File: src/rtl/logger_pkg.sv
// Shared definitions for the logger datapath: sequencer FSM encoding and
// limits on the serial-clock divider.
package logger_pkg;

   typedef enum logic [2:0] {
      IDLE    = 3'd0,
      ARMED   = 3'd1,
      SHIFT   = 3'd2,
      CAPTURE = 3'd3,
      DONE    = 3'd4
   } state_t;

   localparam int DEFAULT_DATA_W = 16;
   localparam int SCLK_DIV_MIN   = 4;
   localparam int SCLK_DIV_MAX   = 255;

endpackage

File: src/rtl/sync_edge_det.sv
// Two-flop synchroniser for one edge-detected line plus PASS_W plain lines;
// rise is a registered one-clk pulse on a synchronised 0->1 of edge_in.
module sync_edge_det #(
   parameter int PASS_W = 1
) (
   input  logic              clk,
   input  logic              res,
   input  logic              edge_in,
   input  logic [PASS_W-1:0] pass_in,
   output logic              rise,
   output logic [PASS_W-1:0] pass_sync
);

   logic [PASS_W:0] meta_reg;
   logic [PASS_W:0] sync_reg;
   logic            rise_reg;

   always_ff @(posedge clk) begin
      if (res) begin
         meta_reg <= '0;
         sync_reg <= '0;
         rise_reg <= 1'b0;
      end else begin
         meta_reg <= {pass_in, edge_in};
         sync_reg <= meta_reg;
         // Pulse lands on the same clk the synchronised level turns high
         rise_reg <= meta_reg[0] & ~sync_reg[0];
      end
   end

   assign rise      = rise_reg;
   assign pass_sync = sync_reg[PASS_W:1];

endmodule

File: src/rtl/adc_read_sequencer.sv
// Reads one serial ADC word per nDRDY rising edge and hands it downstream
// over a valid/ready handshake; flags completion after NUM_SAMPLES words.
module adc_read_sequencer
   import logger_pkg::*;
#(
   parameter int DATA_W      = DEFAULT_DATA_W,
   parameter int SCLK_DIV    = 4,
   parameter int NUM_SAMPLES = 1024,
   parameter int CNT_W       = 16
) (
   input  logic              clk,
   input  logic              res,
   input  logic              start_pulse,
   input  logic              nDRDY,
   input  logic              SDIN1,
   output logic              SCLK1,
   output logic [DATA_W-1:0] sample_data,
   output logic              sample_valid,
   input  logic              sample_ready,
   output logic              busy,
   output logic              data_done,
   output logic              overrun,
   output logic [CNT_W-1:0]  sample_cnt
);

   localparam int DIV = (SCLK_DIV < SCLK_DIV_MIN) ? SCLK_DIV_MIN :
                        (SCLK_DIV > SCLK_DIV_MAX) ? SCLK_DIV_MAX : SCLK_DIV;
   localparam int BIT_W = $clog2(DATA_W);
   localparam logic [7:0]       DIV_LAST = 8'(DIV - 1);
   localparam logic [BIT_W-1:0] BIT_TOP  = BIT_W'(DATA_W - 1);
   localparam logic [CNT_W-1:0] NUM_C    = CNT_W'(NUM_SAMPLES);

   state_t             state_reg;
   logic               sclk_reg;
   logic [7:0]         div_reg;
   logic [BIT_W-1:0]   bit_reg;
   logic [DATA_W-1:0]  shreg;
   logic [DATA_W-1:0]  data_reg;
   logic               valid_reg;
   logic               overrun_reg;
   logic [CNT_W-1:0]   cnt_reg;

   logic               drdy_edge;
   logic               sdin_sync;
   logic               load;
   logic [CNT_W-1:0]   cnt_next;

   sync_edge_det #(
      .PASS_W (1)
   ) u_sync (
      .clk       (clk),
      .res       (res),
      .edge_in   (nDRDY),
      .pass_in   (SDIN1),
      .rise      (drdy_edge),
      .pass_sync (sdin_sync)
   );

   // A word is accepted when the output register is empty or being drained this clk
   assign load     = !valid_reg || sample_ready;
   assign cnt_next = (load && cnt_reg != NUM_C) ? cnt_reg + CNT_W'(1) : cnt_reg;

   always_ff @(posedge clk) begin
      if (res) begin
         state_reg   <= IDLE;
         sclk_reg    <= 1'b0;
         div_reg     <= '0;
         bit_reg     <= '0;
         shreg       <= '0;
         data_reg    <= '0;
         valid_reg   <= 1'b0;
         overrun_reg <= 1'b0;
         cnt_reg     <= '0;
      end else begin
         if (valid_reg && sample_ready)
            valid_reg <= 1'b0;

         case (state_reg)
            IDLE, DONE: begin
               if (start_pulse) begin
                  state_reg   <= ARMED;
                  cnt_reg     <= '0;
                  overrun_reg <= 1'b0;
               end
            end
            ARMED: begin
               if (drdy_edge) begin
                  state_reg <= SHIFT;
                  bit_reg   <= BIT_TOP;
                  div_reg   <= '0;
                  sclk_reg  <= 1'b1;
               end
            end
            SHIFT: begin
               if (drdy_edge)
                  overrun_reg <= 1'b1;
               if (div_reg == DIV_LAST) begin
                  div_reg <= '0;
                  if (sclk_reg) begin
                     shreg    <= {shreg[DATA_W-2:0], sdin_sync};
                     sclk_reg <= 1'b0;
                  end else if (bit_reg == '0) begin
                     state_reg <= CAPTURE;
                  end else begin
                     bit_reg  <= bit_reg - BIT_W'(1);
                     sclk_reg <= 1'b1;
                  end
               end else begin
                  div_reg <= div_reg + 8'd1;
               end
            end
            CAPTURE: begin
               if (drdy_edge)
                  overrun_reg <= 1'b1;
               if (load) begin
                  data_reg  <= shreg;
                  valid_reg <= 1'b1;
               end else begin
                  overrun_reg <= 1'b1;
               end
               cnt_reg   <= cnt_next;
               state_reg <= (cnt_next == NUM_C) ? DONE : ARMED;
            end
            default: state_reg <= IDLE;
         endcase
      end
   end

   assign SCLK1        = sclk_reg;
   assign sample_data  = data_reg;
   assign sample_valid = valid_reg;
   assign overrun      = overrun_reg;
   assign sample_cnt   = cnt_reg;
   assign busy         = (state_reg == ARMED) || (state_reg == SHIFT) || (state_reg == CAPTURE);
   assign data_done    = (state_reg == DONE);

endmodule
File: config.mk
export PLATFORM = ihp-sg13g2
export DESIGN_NAME = adc_read_sequencer
export DESIGN_NICKNAME = d
export VERILOG_FILES = /design/src/rtl/logger_pkg.sv /design/src/rtl/sync_edge_det.sv /design/src/rtl/adc_read_sequencer.sv
export SDC_FILE = /design/constraint.sdc
export NUM_CORES = 1
export LEC_CHECK = 0
export BUFFER_PORTS_ARGS = -buffer_cell sg13g2_buf_2
export CAP_MARGIN = 10
export CELL_PAD_IN_SITES_DETAIL_PLACEMENT = 0
export CELL_PAD_IN_SITES_GLOBAL_PLACEMENT = 1
export CORE_MARGIN = 20
export CORE_UTILIZATION = 50
export DETAILED_ROUTE_END_ITERATION = 16
export GPL_ROUTABILITY_DRIVEN = 0
export GPL_TIMING_DRIVEN = 0
export PLACE_DENSITY_LB_ADDON = 0.2
export REMOVE_ABC_BUFFERS = 1
export SLEW_MARGIN = 0
export SYNTH_ARGS = -nofsm -noshare
export SYNTH_HDL_FRONTEND = slang
export SYNTH_SLANG_ARGS = --single-unit
export TNS_END_PERCENT = 10
File: constraint.sdc
create_clock -name clk -period 2.1 [get_ports clk]
set_input_delay 0.315 -clock clk [delete_from_list [all_inputs] [get_ports clk]]
set_output_delay 0.315 -clock clk [all_outputs]
set_load 0.02 [all_outputs]
* Word-level counts from Yosys, hierarchy flattened
Index checks and enable logic that the tools add are counted.
** Storage, ports and cells
- Register bits :: 71
- Logic and storage cells :: 80
- Output and inout bits :: 37
- Bits of input ports :: 6
** Cells by class
- Add/subtract/negate cells :: 3
- Equality and inequality tests :: 13
- Bitwise gates (word level) :: 2
- Reductions and logical operators :: 20
- Mux-type cells :: 30
** Operator list (number)
- 2-to-1 mux 16 bit :: 2
- case mux 16 bit (2 select lines) :: 1
- 2-to-1 mux 3 bit :: 6
- adder 16 x 1 -> 16 bit, second input constant :: 1
- == test 16 x 11 -> 1 bit, second input constant :: 1
- 2-to-1 mux 4 bit :: 4
- 2-to-1 mux 8 bit :: 2
- != test 16 x 11 -> 1 bit, second input constant :: 1
- case mux 8 bit (2 select lines) :: 1
- case mux 3 bit (4 select lines) :: 1
- 2-to-1 mux 1 bit :: 10
- != test 2 bit, second input constant :: 5
- AND reduction 5 bit :: 2
- adder 8 x 1 -> 8 bit, second input constant :: 1
- == test 8 x 2 -> 1 bit, second input constant :: 1
- case mux 4 bit (2 select lines) :: 1
- AND reduction 2 bit :: 4
- == test 3 x 2 -> 1 bit, second input constant :: 2
- AND reduction 3 bit :: 2
- logical NOT 4 bit :: 1
- nonzero test 2 bit :: 2
- subtractor 4 x 1 -> 4 bit, second input constant :: 1
- == test 3 x 1 -> 1 bit, second input constant :: 1
- == test 3 bit, second input constant :: 1
- 11 further kinds :: 14

* Depth between registers and ports, before layout
Gate-level depths: netlist of the first run.
- Depth after elaboration :: 7
- Depth in mapped cells :: 8

* Modules after synthesis
Synthesis of the first run repeated with hierarchy kept, for this count alone.
** Second synthesis, totals
- Cells, all modules :: 401
- Area total of the unflattened synthesis :: 6673.1 um2
** Modules (own cells, without submodules)
- adc_read_sequencer :: area each 6371.9 um2, instances 1, cells each 390
- sync_edge_det :: area each 301.2 um2, instances 1, cells each 11

* Worst setup path before layout of the first run
OpenSTA, ideal clock, no wires.
- Path type :: input to register
- Start :: input port sample_ready
- End :: register cnt_reg[11], in the netlist sample_cnt[11]
- Path buffers :: 2
- Stages :: 7
- Path slack :: 0.883 ns
- Required time :: 1.981 ns
- Arrival :: 1.098 ns
- Path through :: nand2b_1 > buf_2 > and4_1 > buf_2 > nand4_1 > a21o_1 > a21o_1
** On the way
- Word-level cells in the longest chain between the ends :: 4
** Ends and longest elaborated chain
- from (decl) :: RTL line adc_read_sequencer.sv:19 : input logic sample_ready,
- logical OR 1 bit :: RTL line adc_read_sequencer.sv:60 : assign load = !valid_reg || sample_ready;
- logical AND 1 bit :: RTL line adc_read_sequencer.sv:61 : assign cnt_next = (load && cnt_reg != NUM_C) ? cnt_reg + CNT_W'(1) : cnt_reg;
- 2-to-1 mux 16 bit :: RTL line adc_read_sequencer.sv:61
- case mux 16 bit (2 select lines) :: RTL line adc_read_sequencer.sv:78 : case (state_reg)
- to (signal assigned) :: RTL line adc_read_sequencer.sv:121 : cnt_reg <= cnt_next;
- to (decl) :: RTL line adc_read_sequencer.sv:41 : logic [CNT_W-1:0] cnt_reg;
No other way between the ends.
A chain may end at the register's enable or synchronous reset.

* Final worst setup path of the first run
- Start :: register state_reg[0]
- End :: register shreg[12]
** On the way
- Word-level cells in the longest chain between the ends :: 2
** Ends and longest elaborated chain
- from (decl) :: RTL line adc_read_sequencer.sv:33 : state_t state_reg;
- from (signal assigned) :: RTL line adc_read_sequencer.sv:122 : state_reg <= (cnt_next == NUM_C) ? DONE : ARMED;
- == test 3 x 2 -> 1 bit :: RTL line adc_read_sequencer.sv:78
- AND reduction 3 bit (no source line)
- to (signal assigned) :: RTL line adc_read_sequencer.sv:100 : shreg <= {shreg[DATA_W-2:0], sdin_sync};
- to (decl) :: RTL line adc_read_sequencer.sv:37 : logic [DATA_W-1:0] shreg;
No other way between the ends.

==> results of run 1 <==
## worst max-delay path: cells and delay by family (launching register included)
| kind | cells | cell delay (ns) |
|---|---|---|
| flip-flops | 1 | 0.18 |
| buffers and inverters | 3 | 0.61 |
| AND/OR/NAND/NOR | 4 | 0.84 |
| AO/OA/AOI/OAI | 1 | 0.07 |
## area by class of cell
class | instances | area, µm² | share of cell area [%]
sequential | 71 | 3480 | 44.1
multi-input combinational | 296 | 2820 | 35.8
timing repair buffer | 70 | 584 | 7.40
tie | 71 | 515 | 6.53
clock buffer | 17 | 392 | 4.97
clock inverter | 9 | 49.0 | 0.621
inverter | 9 | 49.0 | 0.621
## worst paths after layout
check | cells after the start | slack, ns | from | end
worst min register to register | 1 | 0.23 | u_sync.sync_reg[0] | u_sync.rise
worst max-delay path | 8 | 0.28 | state_reg[0] | shreg[12]
worst max register to register | 8 | 0.28 | state_reg[0] | shreg[12]
worst min-delay path | 2 | 0.13 | nDRDY | u_sync.meta_reg[0]
## cell families after synthesis
group	count (synthesis)	share of synthesized area, %
compound gates	104	15.6
simple gates	188	26.2
other cells	1	0.110
flops	71	52.7
mux	1	0.275
xor+xnor	3	0.659
buf+inv	34	4.50
## per-stage QoR
| stage | std cells | area [µm²] | setup TNS [ns] | worst slack [ns] | util, % |
|---|---|---|---|---|---|
| 6_report | 543 | 7890 | 0 | 0.276 | 62.7 |
| 5_1_grt | 543 | 7890 | 0 | 0.138 | 62.7 |
| 4_1_cts | 543 | 7890 | 0 | 0.267 | 62.7 |
| 3_5_place_dp | 517 | 7450 | 0 | 0.283 | 59.2 |
| 3_3_place_gp | 489 | 7250 | -0.0979 | -0.0551 | 57.6 |
| 2_1_floorplan | 447 | 6870 | 0 | 0.598 | - |
## cells in the mapped netlist, types with 10 or more instances
library cell / n
nand2b_1: 10
dfrbpq_1: 71
nand4_1: 10
a21oi_1: 61
buf_1: 19
a21oi_2: 10
nand2_1: 64
and2_1: 10
nor2_1: 22
o21ai_1: 24
nand2_2: 10
nand3b_1: 11
and3_1: 10
## layer usage
metal | track usage [%] | routed length, µm | vias up | part of all wire (%)
Metal1 | - | - | 1650 | -
Metal2 | 18.4 | 6610 | 1384 | 56
Metal3 | 10.5 | 4970 | 51 | 42
Metal4 | 0 | 238 | 0 | 2.0
Metal5 | 0 | 0 | - | 0
## power by group
group / switching (mW) / total (mW) / internal [mW]
combinational: 0.0539 / 0.0752 / 0.0212
sequential: 0.00423 / 1.84 / 1.84
clock: 0.374 / 0.961 / 0.586
==> run metrics, run 1 <==
Slowest cell on crit path nor4_2; Crit Path Category reg2reg; filler instances 696; Total Routing Usage GR 6.99%; number of global-route vias before repair 3096; post-cts repair resize count 0; Die ar. 0.0240 mm²; CP required 2.31 ns; Warnings, synthesis 1; first-pass GRT wire length 19000 µm; min-delay worst type in2reg; Num CTS Buffers 17; Mapped Area 0.00661 mm²; final period utilization 86.8%; total gr overflow 0; P_leak 318 nW; most used cell, CP buf_1; final count of pins violating max slew 0; Synth-to-Final Area Change 19.4%; Initial Util 52.5%; total core area 0.0126 mm²; TAP cells 0; Setup Viol. Count Final 0; WL final 11800 µm; clk buf depth 2; largest net degree at the start of global routing 17; Worst Path Max Fanout 8; Fmax 548 MHz; initial antenna violation count 0; Die Y 155 µm; count of buffers from port buffering 42; Worst-Skew Late Latency 0.34 ns; cell taking the most area after synthesis dfrbpq_1; Seq/Total Area, Yosys 52.7%; VDD IR max 9.86 mV; Hold Buf Count CTS 0; failing checks fanout limit; Slew @ Worst Pin 0.324 ns; RSZ-0062 raised after global routing no; clk sinks 71; Netlist cell types 34; top-area cell type share of the netlist area 52.7%; syn avg cell area 16.4 µm²; NumNets Final 542; CP Capture Type flop; Routed wire per std cell 21.8 µm; Synth area leaders dfrbpq_1 (53%), a21oi_1 (8.4%), nand2_1 (7.0%); 1st-iter DRT viols 170; Antenna diodes 0; DP HPWL 8990 µm; clk slew on worst S/H paths 0.03 ns; 1st-pass router iterations 4; Post-synth top flop dfrbpq_1; power density over the cells 365 mW/mm²; drc violations 0; I/O pins 43; Final ANT Viol Nets 0; Die Wd 155 µm; via count 3085; Pwr Total 2.88 mW; pins over their fanout limit 1; Avg Vias per Cell 5.68; synthesized instance count 402; CTS tree done; Slew HR 87.1%; FP Rows 29; Max-cap violations 0; H-tree depth 4; crit start category flop; most frequent cells in the layout dfrbpq_1 (71), tiehi (71), nand2_1 (64); status finished with violations; Clock Tree Root buf_4; largest stage delay on the critical path 0.31 ns; Fin. Hold Viols 0; # Post-CTS Setup Buffers 0; share of layout cells above drive strength 1 14.9%; clk_skew 0.00949 ns; Data arrival, critical path 2.03 ns; cells along the critical path buf_1 -> nand2b_2 -> nor4_2 -> and3_1 -> buf_1 -> buf_1 -> nand2_1 -> a21oi_1; flops & latches, synth 71; hold slack 0.129 ns; post-layout min period 1.82 ns
Power figures use the tool's default switching activity.
==> run 2, diff against run 1 <==
--- a/config.mk
+++ b/config.mk
@@ -5,12 +5,13 @@
 export SDC_FILE = /design/constraint.sdc
 export NUM_CORES = 1
 export LEC_CHECK = 0
+export ABC_AREA = 1
 export BUFFER_PORTS_ARGS = -buffer_cell sg13g2_buf_2
 export CAP_MARGIN = 10
 export CELL_PAD_IN_SITES_DETAIL_PLACEMENT = 0
 export CELL_PAD_IN_SITES_GLOBAL_PLACEMENT = 1
 export CORE_MARGIN = 20
-export CORE_UTILIZATION = 50
+export CORE_UTILIZATION = 49
 export DETAILED_ROUTE_END_ITERATION = 16
 export GPL_ROUTABILITY_DRIVEN = 0
 export GPL_TIMING_DRIVEN = 0
==> run 2 against run 1 <==
The run still ends with fanout limit unresolved. Cell area up 0.44%. Clock skew down 0.0067 ns. Power up 2.5%. Die area down 0.42%. Cell count up 8.7%. Global-route usage down 0.34 points. Largest cell class unchanged. Routed wire length down 4.9%. Combinational power up 64%. Worst setup slack worse by 0.095 ns. Sequential cell count unchanged. Sequential share of layout area up 0.060 points.
==> run metrics, run 2 <==
total gr overflow 0 (unchanged); share of layout cells above drive strength 1 14.7% (-0.17 points); hold_sp nDRDY; Compound-Gate Fraction of Synth Area 16.5% (+0.92 points); Total Routing Usage GR 6.64% (-0.34 points); initial antenna violation count 0 (unchanged); number of global-route vias before repair 3053 (-1.4%); FP Rows 29 (unchanged); Slew HR 91.7% (+4.6 points); area of the multi-input gates 0.00242 mm² (-14%); count of buffers from port buffering 42 (unchanged); reg2reg setup slack 0.18 ns (-0.10 ns); Avg Vias per Cell 5.22 (-8.1%); min-delay worst type in2reg; Reg2Reg Depth 15 (+7); post-synthesis mux area share 0% (-0.27 points); P_leak 317 nW (-0.22%); clock share of power 32.7% (-0.7 points); RSZ-0062 raised after global routing no; Metal2 WL 6430 µm (-2.7%); via count 3082 (-0.097%); Synth area leaders dfrbpq_1 (54%), a21oi_1 (8.6%), nand2_1 (7.2%); Clock Tree Root buf_4; CTS tree done; first-pass GRT wire length 18300 µm (-3.7%); Slew @ Worst Pin 0.208 ns (-0.116 ns); register area 0.00350 mm² (+0.57%); CP Capture Type flop; Die ar. 0.0239 mm² (-0.42%); Metal3 wire length 4660 µm (-6.3%); TAP cells 0 (unchanged); power density over the cells 372 mW/mm² (+2.1%); largest net degree at the start of global routing 17 (unchanged); Logic pwr share 4.2% (+1.6 points); post-layout min period 1.92 ns (+0.0952 ns); WL final 11200 µm (-4.9%); top cells by count, synth dfrbpq_1 (71), inv_1 (69), nand2_1 (64), a21oi_1 (61), o21ai_1 (44); Worst-Skew Late Latency 0.33 ns (about the same); launching point of the worst reg2reg path sample_cnt[15]; VDD IR max 7.08 mV (-28%); filler instances 682 (-2.0%); Setup Viol. Count Final 0 (unchanged); synthesized instance count 433 (+7.7%); crit start category flop; Post-synth top flop dfrbpq_1; most common cell after layout, fill and taps aside inv_1; total core area 0.0125 mm² (-0.42%); clk buf depth 2 (unchanged); r2r endpoint state_reg[2]; clk slew on worst S/H paths 0.03 ns (about the same); 1st-iter DRT viols 138 (-19%); DP HPWL 8410 µm (-6.5%); final count of pins violating max slew 0 (unchanged); Worst Hold Path Cells 2 (unchanged); fin area 0.00793 mm² (+0.44%); top-area cell type share of the netlist area 54.0% (+1.4 points); Initial Util 51.4% (-1.1 points); H-tree depth 4 (unchanged); Simple-Gate Fraction of Synth Area 19.4% (-6.7 points); Final ANT Viol Nets 0 (unchanged); Data arrival, critical path 2.12 ns (+0.09 ns); xor/xnor share of the synthesized area 1.58% (+0.92 points); Die Y 155 µm (-0.21%); Num CTS Buffers 17 (unchanged); Net Sw Frac 16.1% (+1.1 points); Synth-to-Final Area Change 23.1%; switching power 0.474 mW (+9.8%); Metal4 wire length 153 µm (-36%); Mapped Area 0.00644 mm² (-2.6%); hold endpoint u_sync.meta_reg[0]; clk sinks 71 (unchanged); status finished with violations; NumNets Final 589 (+8.7%); most frequent cells in the layout inv_1 (78), tiehi (71), nand2_1 (64); pins over their fanout limit 1 (unchanged); Fmax 521 MHz (-5.0%); CP required 2.30 ns (about the same); Seq/Total Area, Yosys 54.0% (+1.4 points); Max-cap violations 0 (unchanged); sequential share of power 63.2% (-0.8 points); Die Wd 155 µm (-0.21%); Pint 2.48 mW (+1.2%); largest family of logic cells by synthesized area simple AND/OR/NAND/NOR gates; final period utilization 91.4% (+4.5 points); drc violations 0 (unchanged); Routed wire per std cell 19.0 µm (-12%); flops & latches, synth 71 (unchanged); Worst Path Max Fanout 5 (-3); Fin. Hold Viols 0 (unchanged); 1st-pass router iterations 4 (unchanged); Pwr Total 2.95 mW (+2.5%); syn avg cell area 14.9 µm² (-9.5%); I/O pins 43 (unchanged); failing checks fanout limit; count leader, synth dfrbpq_1; Warnings, synthesis 1 (unchanged); Netlist cell types 26 (-24%); clk_skew 0.00281 ns (-0.00668 ns); Crit Path Category reg2reg; cell taking the most area after synthesis dfrbpq_1; Placed Instance Area 0.00740 mm² (-0.61%); Antenna diodes 0 (unchanged)
run 2: what timing repair did:
item,CTS,global route
setup buffers,3,5
resized for setup,0,11
setup endpoints to repair,4,4
pin swaps,1,3
hold buffers,0,0
run 2: area by class of cell:
| class | count | area share (%) |
|---|---|---|
| clock inverters | 9 | 0.618 |
| clock buffers | 17 | 4.95 |
| flip-flops and latches | 71 | 44.1 |
| repair buffers | 80 | 8.31 |
| multi-input cells | 271 | 30.5 |
| inverters | 71 | 4.97 |
| tie cells | 71 | 6.50 |
run 2: worst max-delay path by stage:
| stage | cells after the start | from | endpoint |
|---|---|---|---|
| after floorplan | 14 | sample_cnt[5] | state_reg[2] |
| after global routing | 19 | sample_cnt[12] | state_reg[2] |
| after detailed placement | 13 | sample_ready | state_reg[2] |
| final | 15 | sample_cnt[15] | state_reg[2] |
| after CTS | 15 | sample_cnt[5] | state_reg[2] |
| after global placement | 7 | state_reg[1] | sample_data[13] |
run 2: logic make-up (layout without fill, tap and decap cells):
kind of cell,Yosys count,after routing
AOI/OAI and AO/OA,113,113
buffers and inverters,90,177
and+or+nand+nor,151,151
xor gates and xnor gates,7,7
other,1,71
DFF,71,71
run 2: through the flow:
| step | worst slack (ns) | hold WS, ns | setup TNS (ns) | instances | util, % |
|---|---|---|---|---|---|
| 6_report | 0.181 | 0.132 | 0 | 590 | 63.3 |
| 5_1_grt | 0.000354 | 0.106 | 0 | 590 | 63.3 |
| 4_1_cts | 0.0404 | 0.120 | 0 | 585 | 62.8 |
| 3_5_place_dp | -0.237 | 0.227 | -0.664 | 556 | 59.1 |
| 3_3_place_gp | -0.414 | 0.226 | -9.96 | 526 | 57.4 |
| 2_1_floorplan | 0.120 | 0.221 | 0 | 484 | - |
run 2: worst max-delay path: stages (launching register included):
cell,delay [ns]
dfrbpq_1,0.24
nor2_2,0.06
nand2_2,0.04
nor2_2,0.04
nand2_2,0.05
nand4_1,0.16
nor3_2,0.15
nand4_1,0.11
buf_2,0.11
nor3_2,0.13
nand4_1,0.18
nor2_2,0.13
nand3_1,0.13
nand2_1,0.08
nand4_1,0.11
a21oi_1,0.09
run 2: power by group through the flow:
stage	Sequential, mW	Combinational [mW]	Clock, mW
final	1.86	0.123	0.964
after global routing	1.86	0.141	1.03
after CTS	1.86	0.122	0.988
after detailed placement	1.88	0.121	0
after global placement	1.88	0.111	0
after floorplan	1.88	0.0734	0
run 2: per-layer routing:
layer,up-vias,track usage [%],share of wire (%)
Metal1,1691,-,-
Metal2,1354,17.8,57
Metal3,37,9.74,41
Metal4,0,0,1.4
Metal5,-,0,0
==> run 3, diff against run 2 <==
--- a/config.mk
+++ b/config.mk
@@ -15,7 +15,7 @@
 export DETAILED_ROUTE_END_ITERATION = 16
 export GPL_ROUTABILITY_DRIVEN = 0
 export GPL_TIMING_DRIVEN = 0
-export PLACE_DENSITY_LB_ADDON = 0.2
+export PLACE_DENSITY_LB_ADDON = 0.1
 export REMOVE_ABC_BUFFERS = 1
 export SLEW_MARGIN = 0
 export SYNTH_ARGS = -nofsm -noshare
==> run 3 against run 2 <==
The run still ends with fanout limit unresolved. Hold slack worse by 0.0028 ns. Cell count decreased by 0.34%. Die area did not move. Clock-buffer cell count unchanged. Global-route usage shrank 0.20 points. Sequential share of layout area increased by 0.051 points. Via count unchanged. Fmax decreased by 3.1%. Sequential cell count unchanged. Register-to-register slack got worse by 0.06 ns. Critical path depth grew 1. Core utilization up 0.058 points. Largest cell class unchanged. Largest power group unchanged.
==> run metrics, run 3 (synthesis gave the netlist of run 2 again) <==
status finished with violations; failing checks fanout limit; Cells after DPL 554 (-0.36%); pre-CTS setup slack -0.215 ns (+0.0218 ns); Worst Path Max Fanout 6 (+1); Setup crit start sample_cnt[14]; total core area 0.0125 mm² (unchanged); clk sinks 71 (unchanged); via count 3082 (unchanged); DP HPWL 8120 µm (-3.4%); P_leak 317 nW (-0.23%); 1st-iter DRT viols 123 (-11%); largest stage delay on the critical path 0.22 ns (-0.02 ns); Hold Buf Count CTS 0 (unchanged); Fmax 505 MHz (-3.1%); Initial Util 51.4% (unchanged); CP Capture Type flop; TAP cells 0 (unchanged); largest net degree at the start of global routing 17 (unchanged); FP Rows 29 (unchanged); Total Routing Usage GR 6.45% (-0.20 points); post-route insts no fill 588 (-0.34%); most common cell after layout, fill and taps aside inv_1; Max-cap violations 0 (unchanged); sequential share of power 63.2% (about the same); Setup Viol. Count Final 0 (unchanged); total gr overflow 0 (unchanged); clock share of power 32.7% (about the same); launching point of the worst reg2reg path sample_cnt[14]; min-delay worst type in2reg; number of global-route vias before repair 3065 (+0.39%); Placed Instance Area 0.00739 mm² (-0.20%); CP required 2.31 ns (about the same); Die ar. 0.0239 mm² (unchanged); r2r endpoint state_reg[2]; Antenna diodes 0 (unchanged); final period utilization 94.3% (+2.9 points); Layout Utilization 63.3% (about the same); NumNets Final 587 (-0.34%); final count of pins violating max slew 0 (unchanged); Routed wire per std cell 18.4 µm (-3.6%); most used cell, CP nand4_1; VDD IR max 5.83 mV (-18%); switching power 0.474 mW (-0.15%); Metal4 wire length 187 µm (+22%); power density over the cells 372 mW/mm² (-0.11%); Fin. Hold Viols 0 (unchanged); clk_skew 0.00529 ns (+0.00248 ns); 1st-pass router iterations 4 (unchanged); Logic pwr share 4.1% (about the same); Synth-to-Final Area Change 23.2% (about the same); Data arrival, critical path 2.19 ns (+0.07 ns); Metal3 wire length 4640 µm (-0.39%); Die Wd 155 µm (unchanged); clk slew on worst S/H paths 0.03 ns (about the same); CTS tree done; Pwr Total 2.95 mW (about the same); H-tree depth 4 (unchanged); Final ANT Viol Nets 0 (unchanged); Clock Tree Root buf_4; Avg Vias per Cell 5.24 (+0.34%); drc violations 0 (unchanged); Metal2 WL 5970 µm (-7.2%); Die Y 155 µm (unchanged); Crit Path Category reg2reg; Slew @ Worst Pin 0.222 ns (+0.0140 ns); pins over their fanout limit 1 (unchanged); post-layout min period 1.98 ns (+0.0606 ns); Pint 2.48 mW (about the same); count of buffers from port buffering 42 (unchanged); crit path to state_reg[2]; Net Sw Frac 16.1% (-0.020 points); cells along the critical path nor2_2 -> nand2_2 -> nor2_2 -> nand2_2 -> nand4_1 -> nor3_2 -> nand4_1 -> buf_2 -> nor3_2 -> nand4_1 -> buf_4 -> nor2_2 -> nand3_1 -> nand2_1 -> nand4_1 -> a21oi_1; Num CTS Buffers 17 (unchanged); reg2reg setup slack 0.12 ns (-0.06 ns); I/O pins 43 (unchanged); Worst-Skew Late Latency 0.34 ns (about the same); first-pass GRT wire length 17700 µm (-3.3%); share of layout cells above drive strength 1 16.0% (+1.2 points); most frequent cells in the layout inv_1 (78), tiehi (71), nand2_1 (64); Slew HR 91.1% (-0.56 points); fin area 0.00793 mm² (about the same); initial antenna violation count 0 (unchanged); fin worst setup slack 0.121 ns (-0.0606 ns); Reg2Reg Depth 16 (+1); clk buf depth 2 (unchanged); crit start category flop; WL final 10800 µm (-4.0%); Slowest cell on crit path dfrbpq_2
run 3: changes by cell type in the layout (fill, tap and decap cells not counted):
cell	delta
buf_4	+1
buf_1	-3
dfrbpq_2	+4
dfrbpq_1	-4
nor2_2	+2
nor2_1	-2
run 3: worst max-delay path: cells and delay by family (launching register included):
| family | cells | cell delay, ns |
|---|---|---|
| AOI/OAI and AO/OA | 1 | 0.08 |
| buffers and inverters | 2 | 0.25 |
| DFF | 1 | 0.22 |
| and+or+nand+nor | 13 | 1.33 |
run 3: final cells by class:
| type | instances | area, µm² |
|---|---|---|
| Clock inverter | 9 | 49.0 |
| Timing Repair Buffer | 78 | 651 |
| Multi-Input combinational cell | 271 | 2430 |
| Tie cell | 71 | 515 |
| Clock buffer | 17 | 392 |
| Sequential cell | 71 | 3510 |
| Fill cell | 685 | 4590 |
| Inverter | 71 | 394 |
run 3: how the worst min path moves through the flow:
stage | from | endpoint | slack (ns) | cells past startpoint
after global routing | nDRDY | u_sync.meta_reg[0] | 0.11 | 2
final | nDRDY | u_sync.meta_reg[0] | 0.13 | 2
after detailed placement | u_sync.sync_reg[0] | u_sync.rise | 0.23 | 1
after floorplan | u_sync.sync_reg[0] | u_sync.rise | 0.22 | 1
after CTS | nDRDY | u_sync.meta_reg[0] | 0.12 | 2
after global placement | u_sync.sync_reg[0] | u_sync.rise | 0.23 | 1
run 3: power groups by stage:
| stage | combinational (mW) | clock (mW) | sequential [mW] |
|---|---|---|---|
| finish | 0.121 | 0.965 | 1.86 |
| global route | 0.141 | 1.04 | 1.86 |
| detailed placement | 0.119 | 0 | 1.88 |
| CTS | 0.120 | 0.984 | 1.86 |
| floorplan | 0.0734 | 0 | 1.88 |
| global placement | 0.112 | 0 | 1.88 |
run 3: stage by stage:
stage          hold slack, ns  setup TNS (ns)
2_1_floorplan           0.221               0
3_3_place_gp            0.227          -12.66
3_5_place_dp            0.230          -0.646
4_1_cts                 0.117               0
5_1_grt                 0.108         -0.0439
6_report                0.129               0
run 3: what timing repair did:
| item | in CTS | in global routing |
|---|---|---|
| resized for setup | 0 | 17 |
| setup buffers | 2 | 7 |
| pin swaps | 1 | 8 |
| endpoints found under the setup margin | 4 | 4 |
run 3: metal layers:
metal	global-route usage [%]	part of all wire, %	vias up
Metal4	0	1.7	0
Metal1	-	-	1693
Metal5	0	0	-
Metal3	10.1	43	41
Metal2	16.5	55	1348
